## src/rtl/pitch_resampler.sv

```systemverilog
// Variable-rate sample resampler: streams 32-bit SDRAM words (two 16-bit samples each)
// through a cur/nxt window and writes one 16-bit sample per step to SRAM.
// Optional macro PITCH_LINEAR_INTERP_EN enables linear interpolation; otherwise zero-order hold.
module pitch_resampler #(
  parameter int ADDR_W  = 23,
  parameter int SRAM_AW = 20,
  parameter int STEP_W  = 8,
  parameter int FRAC_W  = 4
) (
  input  logic               i_clk,
  input  logic               i_rst_n,
  input  logic               pitch_start,
  input  logic [ADDR_W-1:0]  pitch_select_start,
  input  logic [ADDR_W-1:0]  pitch_select_end,
  input  logic               pitch_mode,
  input  logic [STEP_W-1:0]  pitch_step,
  output logic               pitch_done,
  output logic               pitch_read,
  output logic [ADDR_W-1:0]  pitch_addr,
  input  logic [31:0]        pitch_readdata,
  input  logic               pitch_sdram_finished,
  output logic [SRAM_AW-1:0] SRAM_ADDR,
  output logic [15:0]        SRAM_WDATA,
  output logic               SRAM_WE_N
);

  localparam int IW = ADDR_W + 2;
  localparam int PW = IW + FRAC_W;

  typedef enum logic [2:0] {IDLE, FETCH, SHIFT, CALC, WRITE, DONE} state_t;

  state_t              state_q, state_d;
  logic [ADDR_W-1:0]   start_q, start_d, end_q, end_d, addr_q, addr_d;
  logic                mode_q, mode_d, init_q, init_d;
  logic [STEP_W-1:0]   step_q, step_d;
  logic [PW-1:0]       pos_q, pos_d;
  logic [IW-1:0]       wi_q, wi_d;
  logic [15:0]         cur_q, cur_d, nxt_q, nxt_d, spare_q, spare_d;
  logic [15:0]         wdata_q, wdata_d;
  logic [SRAM_AW-1:0]  sram_addr_q, sram_addr_d;

  logic [ADDR_W:0]     span;
  logic [IW-1:0]       nsamp, pos_i, next_i, wi_plus2;
  logic [PW-1:0]       pos_next;
  logic [15:0]         first_half, second_half, interp;

  assign span       = {1'b0, end_q} - {1'b0, start_q} + (ADDR_W+1)'(1);
  assign nsamp      = {span, 1'b0};
  assign pos_i      = pos_q[PW-1:FRAC_W];
  assign pos_next   = pos_q + {{(PW-STEP_W){1'b0}}, step_q};
  assign next_i     = pos_next[PW-1:FRAC_W];
  assign wi_plus2   = wi_q + IW'(2);
  // Reverse playback walks words downward, so the high half comes first.
  assign first_half  = mode_q ? pitch_readdata[31:16] : pitch_readdata[15:0];
  assign second_half = mode_q ? pitch_readdata[15:0]  : pitch_readdata[31:16];

`ifdef PITCH_LINEAR_INTERP_EN
  logic signed [16:0] diff;
  assign diff   = $signed({nxt_q[15], nxt_q}) - $signed({cur_q[15], cur_q});
  assign interp = cur_q + 16'(($signed({{(FRAC_W+1){diff[16]}}, diff})
                  * $signed({18'b0, pos_q[FRAC_W-1:0]})) >>> FRAC_W);
`else
  assign interp = cur_q;
`endif

  always_comb begin
    state_d     = state_q;
    start_d     = start_q;
    end_d       = end_q;
    addr_d      = addr_q;
    mode_d      = mode_q;
    init_d      = init_q;
    step_d      = step_q;
    pos_d       = pos_q;
    wi_d        = wi_q;
    cur_d       = cur_q;
    nxt_d       = nxt_q;
    spare_d     = spare_q;
    wdata_d     = wdata_q;
    sram_addr_d = sram_addr_q;
    case (state_q)
      IDLE: if (pitch_start) begin
        start_d     = pitch_select_start;
        end_d       = pitch_select_end;
        mode_d      = pitch_mode;
        step_d      = (pitch_step == '0) ? {{(STEP_W-FRAC_W-1){1'b0}}, 1'b1, {FRAC_W{1'b0}}}
                                         : pitch_step;
        pos_d       = '0;
        wi_d        = '0;
        sram_addr_d = '0;
        init_d      = 1'b1;
        addr_d      = pitch_mode ? pitch_select_end : pitch_select_start;
        state_d     = (pitch_select_start > pitch_select_end) ? DONE : FETCH;
      end
      FETCH: if (pitch_sdram_finished) begin
        addr_d = mode_q ? addr_q - ADDR_W'(1) : addr_q + ADDR_W'(1);
        if (init_q) begin
          cur_d  = first_half;
          nxt_d  = second_half;
          init_d = 1'b0;
          wi_d   = '0;
        end else begin
          cur_d   = nxt_q;
          nxt_d   = first_half;
          spare_d = second_half;
          wi_d    = wi_q + IW'(1);
        end
        state_d = SHIFT;
      end
      // Odd window index: next sample is the buffered second half of the last word.
      SHIFT: begin
        if (wi_q == pos_i) begin
          state_d = CALC;
        end else if (wi_q[0]) begin
          cur_d = nxt_q;
          nxt_d = spare_q;
          wi_d  = wi_q + IW'(1);
        end else if (wi_plus2 >= nsamp) begin
          cur_d = nxt_q;
          wi_d  = wi_q + IW'(1);
        end else begin
          state_d = FETCH;
        end
      end
      CALC: begin
        wdata_d = interp;
        state_d = WRITE;
      end
      WRITE: begin
        sram_addr_d = sram_addr_q + SRAM_AW'(1);
        pos_d       = pos_next;
        state_d     = (sram_addr_q == '1 || next_i >= nsamp) ? DONE : SHIFT;
      end
      DONE:    state_d = IDLE;
      default: state_d = IDLE;
    endcase
  end

  always_ff @(posedge i_clk or negedge i_rst_n) begin
    if (!i_rst_n) begin
      state_q     <= IDLE;
      start_q     <= '0;
      end_q       <= '0;
      addr_q      <= '0;
      mode_q      <= 1'b0;
      init_q      <= 1'b0;
      step_q      <= '0;
      pos_q       <= '0;
      wi_q        <= '0;
      cur_q       <= '0;
      nxt_q       <= '0;
      spare_q     <= '0;
      wdata_q     <= '0;
      sram_addr_q <= '0;
    end else begin
      state_q     <= state_d;
      start_q     <= start_d;
      end_q       <= end_d;
      addr_q      <= addr_d;
      mode_q      <= mode_d;
      init_q      <= init_d;
      step_q      <= step_d;
      pos_q       <= pos_d;
      wi_q        <= wi_d;
      cur_q       <= cur_d;
      nxt_q       <= nxt_d;
      spare_q     <= spare_d;
      wdata_q     <= wdata_d;
      sram_addr_q <= sram_addr_d;
    end
  end

  assign pitch_read = (state_q == FETCH);
  assign pitch_done = (state_q == DONE);
  assign SRAM_WE_N  = (state_q != WRITE);
  assign pitch_addr = addr_q;
  assign SRAM_ADDR  = sram_addr_q;
  assign SRAM_WDATA = wdata_q;

endmodule

```

## config.mk

```make
export PLATFORM = asap7
export DESIGN_NAME = pitch_resampler
export DESIGN_NICKNAME = d
export VERILOG_FILES = /design/src/rtl/pitch_resampler.sv
export SDC_FILE = /design/constraint.sdc
export NUM_CORES = 1
export LEC_CHECK = 0
export ABC_CLOCK_PERIOD_IN_PS = 1270
export BUFFER_PORTS_ARGS = -buffer_cell BUFx2_ASAP7_75t_R
export CELL_PAD_IN_SITES_DETAIL_PLACEMENT = 1
export CELL_PAD_IN_SITES_GLOBAL_PLACEMENT = 1
export CORE_ASPECT_RATIO = 1.5
export CORE_UTILIZATION = 35
export CORNER = TC
export DETAILED_ROUTE_END_ITERATION = 8
export PLACE_DENSITY = 0.66
export SYNTH_ARGS = -nofsm -noshare
export SYNTH_HDL_FRONTEND = slang
export SYNTH_SLANG_ARGS = --single-unit
```

## constraint.sdc

```tcl
# times in ps, capacitances in fF
create_clock -name i_clk -period 1270 [get_ports i_clk]
set_input_delay 63.5 -clock i_clk [delete_from_list [all_inputs] [get_ports i_clk]]
set_output_delay 63.5 -clock i_clk [all_outputs]
set_load 1 [all_outputs]
```

==> impl_results.md, run 1 <==
* Post-DP HPWL at just under 6 mm
* Crit Path Category: reg -> reg
* Total global-route track usage at 9.73%
* Layout area overhead at 9.16%
* Async S/R FF share, synth at 100%
* Share of cells above drive strength 1 at 34.1%
* Post-layout minimum cycle time at 712 ps
* Routed wire per std cell at 2.86 µm
* RR Endpoint: cur_q[12]$_DFFE_PN0P_
* H-tree levels at 1
* Outcome: finished, violations left
* DRT antenna net count at 0
* Slew headroom at 21.8%
* Clk slew on worst S/H paths at approximately 18 ps
* Overall die height at 36.7 µm
* Overflow left after global routing at 0
* Starting DRT DRC Count at 440
* Leakage at 223 nW
* First-pass GRT wire length at 11.5 mm
* Core area at approximately 800 µm²
* Number of global-route vias before repair at 20500
* # rows at 128
* CTS root buffer: BUFx8
* Reg2Reg Depth at 17
* Fmax achieved at 1.40 GHz
* Largest net degree at the start of global routing at 106
* Internal reg-to-reg setup slack at around 560 ps
* Worst slew pin tran at 250 ps
* Maximum fanout along the worst path at 33
* Vias at 21600
* Post-layout util at between 30% and 40%
* Mapped Cells at about 2200
* Endpoints failing setup at 0
* DR DRC count at 0
* WP data required at 1334 ps
* Power Dens Cells at 6440 nW/µm²
* I/O Buffers at approximately 150
* Gpl congestion at about 0.59
* CTS Buf Count at 15
* Antenna diode count at 0
* Reg2reg start: start_q[1]$_DFFE_PN0P_
* Failing checks: hold timing
* CTS tree: done
* RSZ-0062 raised after global routing: false
* I/O pin count at 153
* Maximum clock insertion buffer count at 3
* Yosys warns at 1
* Setup TNS at 0 ps
* Register bit count reported by yosys at 220
* Seq/Total Area, Yosys at between 20 and 30%
* CTS resizes at 0
* Drt pass-1 iters at 6
* Arrival time worst endpoint at between 700 and 800 ps
* Max Cap Violations at 0
* Final Cycle Share at a little under three fifths
* Primary FF master, synth: DFFASRHQNx1
* Synth top area cells: DFFASRHQNx1 30%, XNOR2x2 7.0%, AO21x1 6.0%
* Worst hold margin at -2.81 ps
* Post-synth top area cell: DFFASRHQNx1
* Post-Syn Area per Cell at 0.130 µm²
* Mapped Area at 281 µm²
* Critical Path Source Type: flip-flop
* Worst skew pair latency at 87 ps
* Clock sink count at 220
* Design area at roughly 300 µm²
* Post-synth cell types at 54
* Nets at about 2500
* DR vias/cell at between 8 and 9
* Overall routed net length at 7.71 mm
* Slew Viols, Final at 0
* Total Power at 1.98 mW
* Placed Area at between 300 and 400 µm²
* Die X at approximately 25 µm
* Clock skew at 8.33 ps
* Die area at 923 µm²
* Hold crit path type: in -> async
* Post-synth top area share at between 20 and 30%
* Peak supply drop at 1710 µV
* Crit path capture type: flip-flop
* Hold Fails Final Rpt at 8
* Initial core utilization at 35.2%
==> through the flow <==
stage | hold slack (ps) | setup slack [ps] | cells
final | -2.81 | 558 | 2699
after global routing | 2.27 | 528 | 2699
after global placement | 59.9 | 574 | 2667
after detailed placement | 60.2 | 565 | 2667
after CTS | 3.90 | 554 | 2698
after floorplan | 42.3 | 617 | 2378
==> area by class of cell <==
class	instances	area [µm²]
Fill cell	4861	492
Multi-Input combinational cell	1565	177
Sequential cell	220	83.4
Timing Repair Buffer	176	13.6
Inverter	237	10.4
Tie cell	220	9.62
Tap cell	256	7.46
Clock buffer	21	5.25
Clock inverter	4	0.656
==> placed cells by master (no fill, tap or decap), types with 4 or more instances in the layout <==
| cell type | netlist | routed |
|---|---|---|
| MAJx2 | 23 | 23 |
| AOI211x1 | 41 | 41 |
| OA22x2 | 12 | 12 |
| AND2x2 | 81 | 81 |
| NAND2x1 | 131 | 131 |
| OR5x1 | 16 | 16 |
| AND5x1 | 37 | 37 |
| OA21x2 | 79 | 79 |
| OAI22x1 | 13 | 13 |
| BUFx2 | 121 | 159 |
| AO221x1 | 14 | 14 |
| NOR2x1 | 54 | 54 |
| AO21x2 | 15 | 15 |
| BUFx16f | 0 | 12 |
| AO22x1 | 23 | 23 |
| NAND3x1 | 5 | 5 |
| XNOR2x2 | 122 | 122 |
| OR4x1 | 35 | 35 |
| AO21x1 | 192 | 192 |
| DFFASRHQNx1 | 220 | 220 |
| AND3x1 | 110 | 110 |
| AOI22x1 | 22 | 22 |
| OA33x2 | 4 | 4 |
| AO211x2 | 8 | 8 |
| AOI21x1 | 37 | 37 |
| BUFx3 | 7 | 16 |
| OA31x2 | 5 | 5 |
| OAI21x1 | 50 | 50 |
| TIEHIx1 | 1 | 220 |
| OR2x2 | 55 | 55 |
| BUFx8 | 0 | 6 |
| INVx1 | 237 | 235 |
| AO32x1 | 9 | 9 |
| OA211x2 | 127 | 127 |
| AND4x1 | 31 | 31 |
| NOR3x1 | 8 | 8 |
| XOR2x2 | 82 | 82 |
| OR3x1 | 101 | 101 |
==> cell usage after synthesis (35+ instances only) <==
library cell    n
XOR2x2         82
OAI21x1        50
DFFASRHQNx1   220
OR4x1          35
AND3x1        110
AND5x1         37
AOI211x1       41
AOI21x1        37
INVx1         237
BUFx2         121
AND2x2         81
OA21x2         79
XNOR2x2       122
AO21x1        192
NAND2x1       131
NOR2x1         54
OR2x2          55
OR3x1         101
OA211x2       127
==> critical path, stage by stage (launching register included) <==
cell and delay, ps:
DFFASRHQNx1 71, XNOR2x2 54, OR3x1 41, INVx1 20, FAx1 34, AOI221x1 33, OA21x2 40, OAI21x1 21
AND5x1 28, OR3x1 49, XOR2x2 48, AND5x2 42, AOI211x1 17, OA31x2 48, AO21x1 31, BUFx3 44
AOI211x1 29, AO21x2 23
==> report_power, final <==
group	internal, mW	switching (mW)	total (mW)
Clock	0.0879	0.0800	0.168
Sequential	0.287	0.106	0.393
Combinational	0.690	0.727	1.42
Total	1.07	0.913	1.98
==> logic make-up after synthesis <==
| kind of cell | synth area share (%) |
|---|---|
| adder cells (fa/ha/maj) | 1.29 |
| buffers and inverters | 7.53 |
| other | 0.0156 |
| flip-flops | 29.7 |
| AND/OR/NAND/NOR | 22.3 |
| AO/OA/AOI/OAI | 27.6 |
| XOR/XNOR | 11.6 |
==> sequential cells by signal, indices dropped and copies added, names as in the netlist <==
signal / flops
step_q: 8
mode_q: 1
start_q: 23
spare_q: 16
SRAM_ADDR: 20
init_q: 1
end_q: 23
wi_q: 25
cur_q: 16
SRAM_WDATA: 16
nxt_q: 16
pos_q: 29
pitch_addr: 23
state_q: 3
==> worst max-delay path by stage <==
stage / slack, ps / endpoint / start / cells after the start
after detailed placement: 565 / cur_q[0]$_DFFE_PN0P_ / start_q[1]$_DFFE_PN0P_ / 17
after CTS: 554 / cur_q[3]$_DFFE_PN0P_ / start_q[1]$_DFFE_PN0P_ / 17
final: 558 / cur_q[12]$_DFFE_PN0P_ / start_q[1]$_DFFE_PN0P_ / 17
after global placement: 574 / cur_q[11]$_DFFE_PN0P_ / start_q[1]$_DFFE_PN0P_ / 17
after floorplan: 617 / pitch_addr[20]$_DFFE_PN0P_ / mode_q$_DFFE_PN0P_ / 20
after global routing: 528 / cur_q[3]$_DFFE_PN0P_ / start_q[1]$_DFFE_PN0P_ / 17
==> routing by layer <==
layer / routed length (µm) / track usage (%)
M5: 276 / 2.45
M6: 0 / 0
M3: 4370 / 23.6
M7: 0 / 0
M2: 2650 / 19.2
M4: 403 / 1.26
==> timing repair <==
item	CTS	global route
setup buffers	0	0
hold endpoints to repair	69	0
hold buffers	6	0
Note: power is estimated with default switching activity, not from simulation.
==> inputs of run 2 (changes only) <==
--- a/config.mk
+++ b/config.mk
@@ -5,7 +5,8 @@
 export SDC_FILE = /design/constraint.sdc
 export NUM_CORES = 1
 export LEC_CHECK = 0
-export ABC_CLOCK_PERIOD_IN_PS = 1270
+export ABC_AREA = 1
+export ABC_CLOCK_PERIOD_IN_PS = 580
 export BUFFER_PORTS_ARGS = -buffer_cell BUFx2_ASAP7_75t_R
 export CELL_PAD_IN_SITES_DETAIL_PLACEMENT = 1
 export CELL_PAD_IN_SITES_GLOBAL_PLACEMENT = 1
@@ -13,7 +14,7 @@
 export CORE_UTILIZATION = 35
 export CORNER = TC
 export DETAILED_ROUTE_END_ITERATION = 8
-export PLACE_DENSITY = 0.66
+export PLACE_DENSITY = 0.69
 export SYNTH_ARGS = -nofsm -noshare
 export SYNTH_HDL_FRONTEND = slang
 export SYNTH_SLANG_ARGS = --single-unit
==> constraint.sdc (replaced) <==
# times in ps, capacitances in fF
create_clock -name i_clk -period 580 [get_ports i_clk]
set_input_delay 29 -clock i_clk [delete_from_list [all_inputs] [get_ports i_clk]]
set_output_delay 29 -clock i_clk [all_outputs]
set_load 1 [all_outputs]
==> run 2 against run 1 <==
Net effect: the run ends with setup timing unresolved; register-to-register slack worse by 560 ps; routed wire length is 0.92% lower; design area rose by 11%; synthesized cell count up 14%; utilization increased by 2.5 points; largest power group unchanged; highest routed layer unchanged.
==> impl_results.md, run 2 <==
* Outcome: finished, violations left
* Failing checks: setup timing
* Setup WS post-layout at -2.50 ps
* # rows at 131
* Die area at 964 µm²
* Internal power at 2.35 mW
* Yosys warns at 1
* Number of global-route vias before repair at 22200
* Post-synth top area cell: DFFASRHQNx1
* Post-synth top area share at 28.3%
* Die X at 25.7 µm
* Peak supply drop at roughly 4300 µV
* Async S/R FF share, synth at 100%
* Setup TNS at -13.3 ps
* Crit path capture type: flip-flop
* Max Cap Violations at 0
* Clock skew at around 7.5 ps
* Arrival time worst endpoint at 646 ps
* Post-layout minimum cycle time at ~580 ps
* Endpoints failing setup at 12
* Largest net degree at the start of global routing at 82
* Reg area at 83.4 µm²
* Overall routed net length at roughly 7.6 mm
* Initial core utilization at 35.2%
* Leakage at ~250 nW
* Primary FF master, synth: DFFASRHQNx1
* DR DRC count at 0
* Post-placement cell count at around 3000
* Antenna diode count at 0
* Commonest cells after routing, fill and taps aside: 386 x INVx1, 323 x NOR2x1, 303 x BUFx2
* Register bit count reported by yosys at 220
* Routed wire per std cell at 2.33 µm
* DR vias/cell at 6.86
* Commonest non-fill, non-tap cell in the layout: INVx1
* Drt pass-1 iters at 4
* CTS tree: done
* First-pass GRT wire length at 11.7 mm
* CTS root buffer: BUFx8
* Overflow left after global routing at 0
* DRT antenna net count at 0
* Largest Register: pos_q
* Fmax achieved at roughly 1.7 GHz
* Hold Fails Final Rpt at 0
* Nets at roughly 3100
* Maximum clock insertion buffer count at 3
* Mapped Area at 294 µm²
* Critical Path Source Type: flip-flop
* I/O pin count at ~150
* Largest registers: pos_q (29), wi_q (25)
* Commonest cells post-synth: 389 x INVx1, 325 x NOR2x1, 241 x AO21x1
* Seq/Total Area, Yosys at 28.3%
* Fin cells at ~3300
* Share of cells above drive strength 1 at ~28%
* Internal reg-to-reg setup slack at -3 ps
* Most frequent cell after synthesis: INVx1
* Number of flip-flops in the largest register at 29
* Hold crit path type: in -> reg
* Clk slew on worst S/H paths at 18 ps
* Starting DRT DRC Count at 355
* Core area at roughly 840 µm²
* Post-Syn Area per Cell at 0.119 µm²
* Sw Share at 51.4%
* WP data required at roughly 640 ps
* RSZ-0062 raised after global routing: true
* Power Dens Cells at 14100 nW/µm²
* Slew headroom at between 20% and 30%
* Layout area overhead at 16.2%
* Clock power share at 7.2%
* Clock sink count at 220
* I/O Buffers at 152
* Multi-input logic area at 187 µm²
* Slew Viols, Final at 0
* Worst skew pair latency at 86 ps
* Crit Path Category: reg -> reg
* Synth top area cells: DFFASRHQNx1 28%, NOR2x1 9.7%, XOR2x2 9.0%
* Final Cycle Share at 100%
* Maximum fanout along the worst path at 5
* Gpl congestion at ~0.58
* Post-synth cell types at 42
* Vias at about 23000
* Worst slew pin tran at 240 ps
* Total global-route track usage at 9.41%
* Overall die height at approximately 38 µm
* Comb power frac at 77.8%
* Net switching power figure at 2.48 mW
* # fillers at 5559
* Post-DP HPWL at just over 6 mm
* Seq pwr share at between 15 and 20%
* H-tree levels at 1
* CTS Buf Count at 14
* Mapped Cells at 2468
-- run 2: path summary, 6_finish.rpt --
kind | from | to | cells past startpoint
max in group asynchronous | i_rst_n | SRAM_ADDR[4]$_DFFE_PN0P_ | 5
setup reg to reg | start_q[0]$_DFFE_PN0P_ | cur_q[11]$_DFFE_PN0P_ | 22
setup / recovery | start_q[0]$_DFFE_PN0P_ | cur_q[11]$_DFFE_PN0P_ | 22
hold / removal | pitch_readdata[0] | spare_q[0]$_DFFE_PN0P_ | 5
min in group asynchronous | i_rst_n | wi_q[24]$_DFFE_PN0P_ | 5
hold reg to reg | pos_q[1]$_DFFE_PN0P_ | pos_q[1]$_DFFE_PN0P_ | 1
-- run 2: cells by family (layout without fill, tap and decap cells) --
kind of cell | after synthesis | after routing | synth area share (%)
AND/OR/NAND/NOR | 869 | 869 | 27.2
AO/OA/AOI/OAI | 699 | 699 | 25.6
buffers and inverters | 484 | 815 | 8.23
flip-flops | 220 | 220 | 28.3
XOR/XNOR | 190 | 190 | 10.4
adder cells (fa/ha/maj) | 5 | 5 | 0.297
other | 1 | 220 | 0.0149
-- run 2: stage by stage --
| step | area, µm² | total power, mW | worst slack [ps] | hold WS, ps | utilization, % |
|---|---|---|---|---|---|
| final | 342 | 4.84 | -2.50 | 6.17 | 40.9 |
| after global routing | 342 | 5.05 | -26.1 | 3.39 | 40.9 |
| after CTS | 340 | 4.81 | 1.51 | 0.609 | 40.6 |
| after detailed placement | 323 | 4.41 | -6.52 | 53.4 | 38.6 |
| after global placement | 323 | 4.35 | 1.21 | 53.1 | 38.6 |
| after floorplan | 304 | 3.93 | -23.2 | 7.84 | - |
-- run 2: per-layer routing --
metal	vias up	share of wire [%]	wire length [µm]	global-route usage, %
M1	8847	-	-	-
M2	12800	35	2670	18.5
M3	756	58	4400	23.2
M4	134	4.5	340	1.12
M5	0	3.0	226	2.02
M6	0	0	0	0
M7	-	0	0	0
-- run 2: worst max-delay path, stage by stage, from the launching register on --
cell         delay (ps)
DFFASRHQNx1          64
INVx1                19
NOR2x1               18
INVx2                16
NOR2x2               16
FAx1                 39
AOI21x1              25
AOI21x1              20
NOR2x1               24
BUFx3                24
OAI21x1              26
AO21x2               33
AND3x1               29
AOI21x1              14
NOR2x1               14
NOR2x1               18
OAI21x1              23
NOR2x2               20
BUFx6f               21
AOI21x1              32
BUFx3                35
NAND2x1              13
OAI21x1               9
-- run 2: layout make-up --
cell class / instances / share of cell area [%]
inverter: 396 / 5.11
sequential: 220 / 24.4
clock inverter: 5 / 0.200
tap: 262 / 2.23
timing repair buffer: 396 / 9.15
clock buffer: 18 / 1.37
tie: 220 / 2.81
multi-input combinational: 1763 / 54.7
-- run 2: what timing repair did --
| action | CTS | global route |
|---|---|---|
| endpoints found under the hold margin | 158 | 0 |
| endpoints found under the setup margin | 26 | 39 |
| setup buffers | 3 | 16 |
| gates cloned | 0 | 4 |
| hold buffers | 151 | 0 |
| pin swaps | 2 | 27 |
-- run 2: power groups by stage --
stage                     registers, mW  clock network [mW]  logic [mW]
after floorplan                   0.724                   0        3.21
after global placement            0.737                   0        3.61
after detailed placement          0.741                   0        3.67
after CTS                         0.732               0.351        3.72
after global routing              0.740               0.363        3.95
final                             0.729               0.346        3.76
==> inputs of run 3 (changes only) <==
--- a/config.mk
+++ b/config.mk
@@ -8,13 +8,11 @@
 export ABC_AREA = 1
 export ABC_CLOCK_PERIOD_IN_PS = 580
 export BUFFER_PORTS_ARGS = -buffer_cell BUFx2_ASAP7_75t_R
-export CELL_PAD_IN_SITES_DETAIL_PLACEMENT = 1
-export CELL_PAD_IN_SITES_GLOBAL_PLACEMENT = 1
 export CORE_ASPECT_RATIO = 1.5
 export CORE_UTILIZATION = 35
 export CORNER = TC
 export DETAILED_ROUTE_END_ITERATION = 8
-export PLACE_DENSITY = 0.69
+export PLACE_DENSITY = 0.58
 export SYNTH_ARGS = -nofsm -noshare
 export SYNTH_HDL_FRONTEND = slang
 export SYNTH_SLANG_ARGS = --single-unit
==> run 3 against run 2 <==
Net effect: the run now ends clean; non-clock buffer count increased by 15; largest power group unchanged; sequential share of layout area decreased by 0.20 points; cell count increased by 0.46%; clock skew increased by 3.0 ps; first-iteration DRC count increased by 4.2%; clock power increased by 2%; utilization increased by 0.34 points.
==> impl_results.md, run 3 (synthesis results as in run 2) <==
* DR WL M4 at 470 µm
* Largest Register: pos_q
* Starting DRT DRC Count at 370
* Overall routed net length at 7.57 mm
* CTS root buffer: BUFx8
* Post-layout minimum cycle time at 579 ps
* DR vias/cell at just under 7
* Share of cells above drive strength 1 at 28.3%
* Worst skew pair latency at roughly 87 ps
* Crit path capture type: flip-flop
* Final Cycle Share at 99.8%
* Number of global-route vias before repair at 21500
* Max Cap Violations at 0
* Worst slew pin tran at approximately 210 ps
* Critical Path Source Type: flip-flop
* Fin cells at 3295
* Grt M4 use at 1.33%
* Slew headroom at 32.9%
* Critical path origin: end_q[18]$_DFFE_PN0P_
* WP data required at 641 ps
* Reg2reg start: end_q[18]$_DFFE_PN0P_
* Pre-CTS WS at -3.43 ps
* Setup TNS at 0 ps
* Hold Fails Final Rpt at 0
* Core area at 837 µm²
* Layout area overhead at 17.1%
* Maximum fanout along the worst path at 5
* Clk slew on worst S/H paths at 19 ps
* GR Layer Usage M2 at 18.5%
* I/O pin count at 153
* Total global-route track usage at 9.31%
* Power Dens Cells at 14500 nW/µm²
* RSZ-0062 raised after global routing: true
* Nets at 3120
* Outcome: finished, final reports clean
* M3 Usage GRT at 22.6%
* Leakage at around 260 nW
* HP Start: pitch_readdata[25]
* Number of flip-flops in the largest register at 29
* Antenna diode count at 0
* M2 WL at 2.53 mm
* Post-layout util at 41.2%
* DRT antenna net count at 0
* Gpl congestion at about 0.58
* Vias at 22800
* Die X at 25.7 µm
* Maximum clock insertion buffer count at 3
* Post-placement cell count at 3115
* DR DRC count at 0
* Slew Viols, Final at 0
* Largest net degree at the start of global routing at 67
* Clock sink count at 220
* Overflow left after global routing at 0
* Worst hold margin at 4.67 ps
* Drt pass-1 iters at 3
* CTS tree: done
* Arrival time worst endpoint at between 600 and 700 ps
* First-pass GRT wire length at roughly 12 mm
* CTS Buf Count at 14
* Fmax achieved at 1.73 GHz
* Clock skew at 10.5 ps
* Commonest non-fill, non-tap cell in the layout: INVx1
* I/O Buffers at roughly 150
* Die area at 964 µm²
* Crit Path Category: reg -> reg
* Largest registers: pos_q (29), wi_q (25)
* M3 routed WL at 4.33 mm
* H-tree levels at 1
* Initial core utilization at 35.2%
* Busiest grt layer: M3
* Post-DP HPWL at 6.10 mm
* Peak supply drop at around 4600 µV
* # rows at 131
* Routed wire per std cell at between 2 and 2.5 µm
* Overall die height at 37.5 µm
* # fillers at about 4300
* Commonest cells after routing, fill and taps aside: 386 x INVx1, 323 x NOR2x1, 284 x BUFx2
* Setup WS post-layout at 1.20 ps
* Endpoints failing setup at 0
* Hold crit path type: in -> reg
-- run 3: critical path, cell delays in order, from the launching register on --
cell and delay, ps:
DFFASRHQNx1 75, XOR2x2 47, OA21x2 26, NOR2x1 24
NAND2x1 31, NOR2x1 23, AO21x1 37, INVx1 24
NAND3x1 18, AOI21x1 22, NOR2x1 18, NAND2x1 20
NOR2x1 19, NAND2x1 24, NOR2x2 23, NOR2x2 19
AOI21x1 18, INVx3 16, BUFx6f 22, BUFx12f 20
NAND2x2 10, OAI21x1 8
-- run 3: power breakdown --
part	switching [mW]	leakage, nW	internal (mW)
registers	0.131	35.3	0.597
logic	2.24	215	1.67
clock network	0.171	8.14	0.180
total	2.54	258	2.45
-- run 3: cell type report --
class	count	area, µm²	share of cell area (%)
flip-flops and latches	220	83.4	24.2
inverters	396	17.5	5.07
well taps	262	7.64	2.22
clock inverters	5	0.700	0.203
clock buffers	18	4.83	1.40
multi-input cells	1763	188	54.5
tie cells	220	9.62	2.79
repair buffers	411	33.4	9.69
-- run 3: metrics by stage --
step,power (mW),cell area [µm²]
6_report,4.99,345
5_1_grt,5.19,345
4_1_cts,4.90,341
3_5_place_dp,4.50,326
3_3_place_gp,4.46,326
2_1_floorplan,3.93,304
-- run 3: what timing repair did --
action | CTS | global route
setup buffers | 2 | 18
gates cloned | 0 | 4
pin swaps | 2 | 24
hold endpoints to repair | 129 | 0
endpoints found under the setup margin | 24 | 43
hold buffers | 133 | 0
-- run 3: routing by layer --
layer | share of wire (%) | up-vias
M4 | 6.2 | 119
M1 | - | 8875
M3 | 57 | 1067
M6 | 0 | 0
M7 | 0 | -
M2 | 33 | 12800
M5 | 3.2 | 2
-- run 3: path summary, 6_finish.rpt --
| check | end | slack, ps | cells past startpoint |
|---|---|---|---|
| max | wi_q[5]$_DFFE_PN0P_ | 1 | 21 |
| min | spare_q[9]$_DFFE_PN0P_ | 5 | 5 |
| max reg2reg | wi_q[5]$_DFFE_PN0P_ | 1 | 21 |
| min reg2reg | pos_q[1]$_DFFE_PN0P_ | 56 | 1 |
| max in group asynchronous | cur_q[1]$_DFFE_PN0P_ | 484 | 5 |
| min in group asynchronous | step_q[3]$_DFFE_PN0P_ | 14 | 5 |
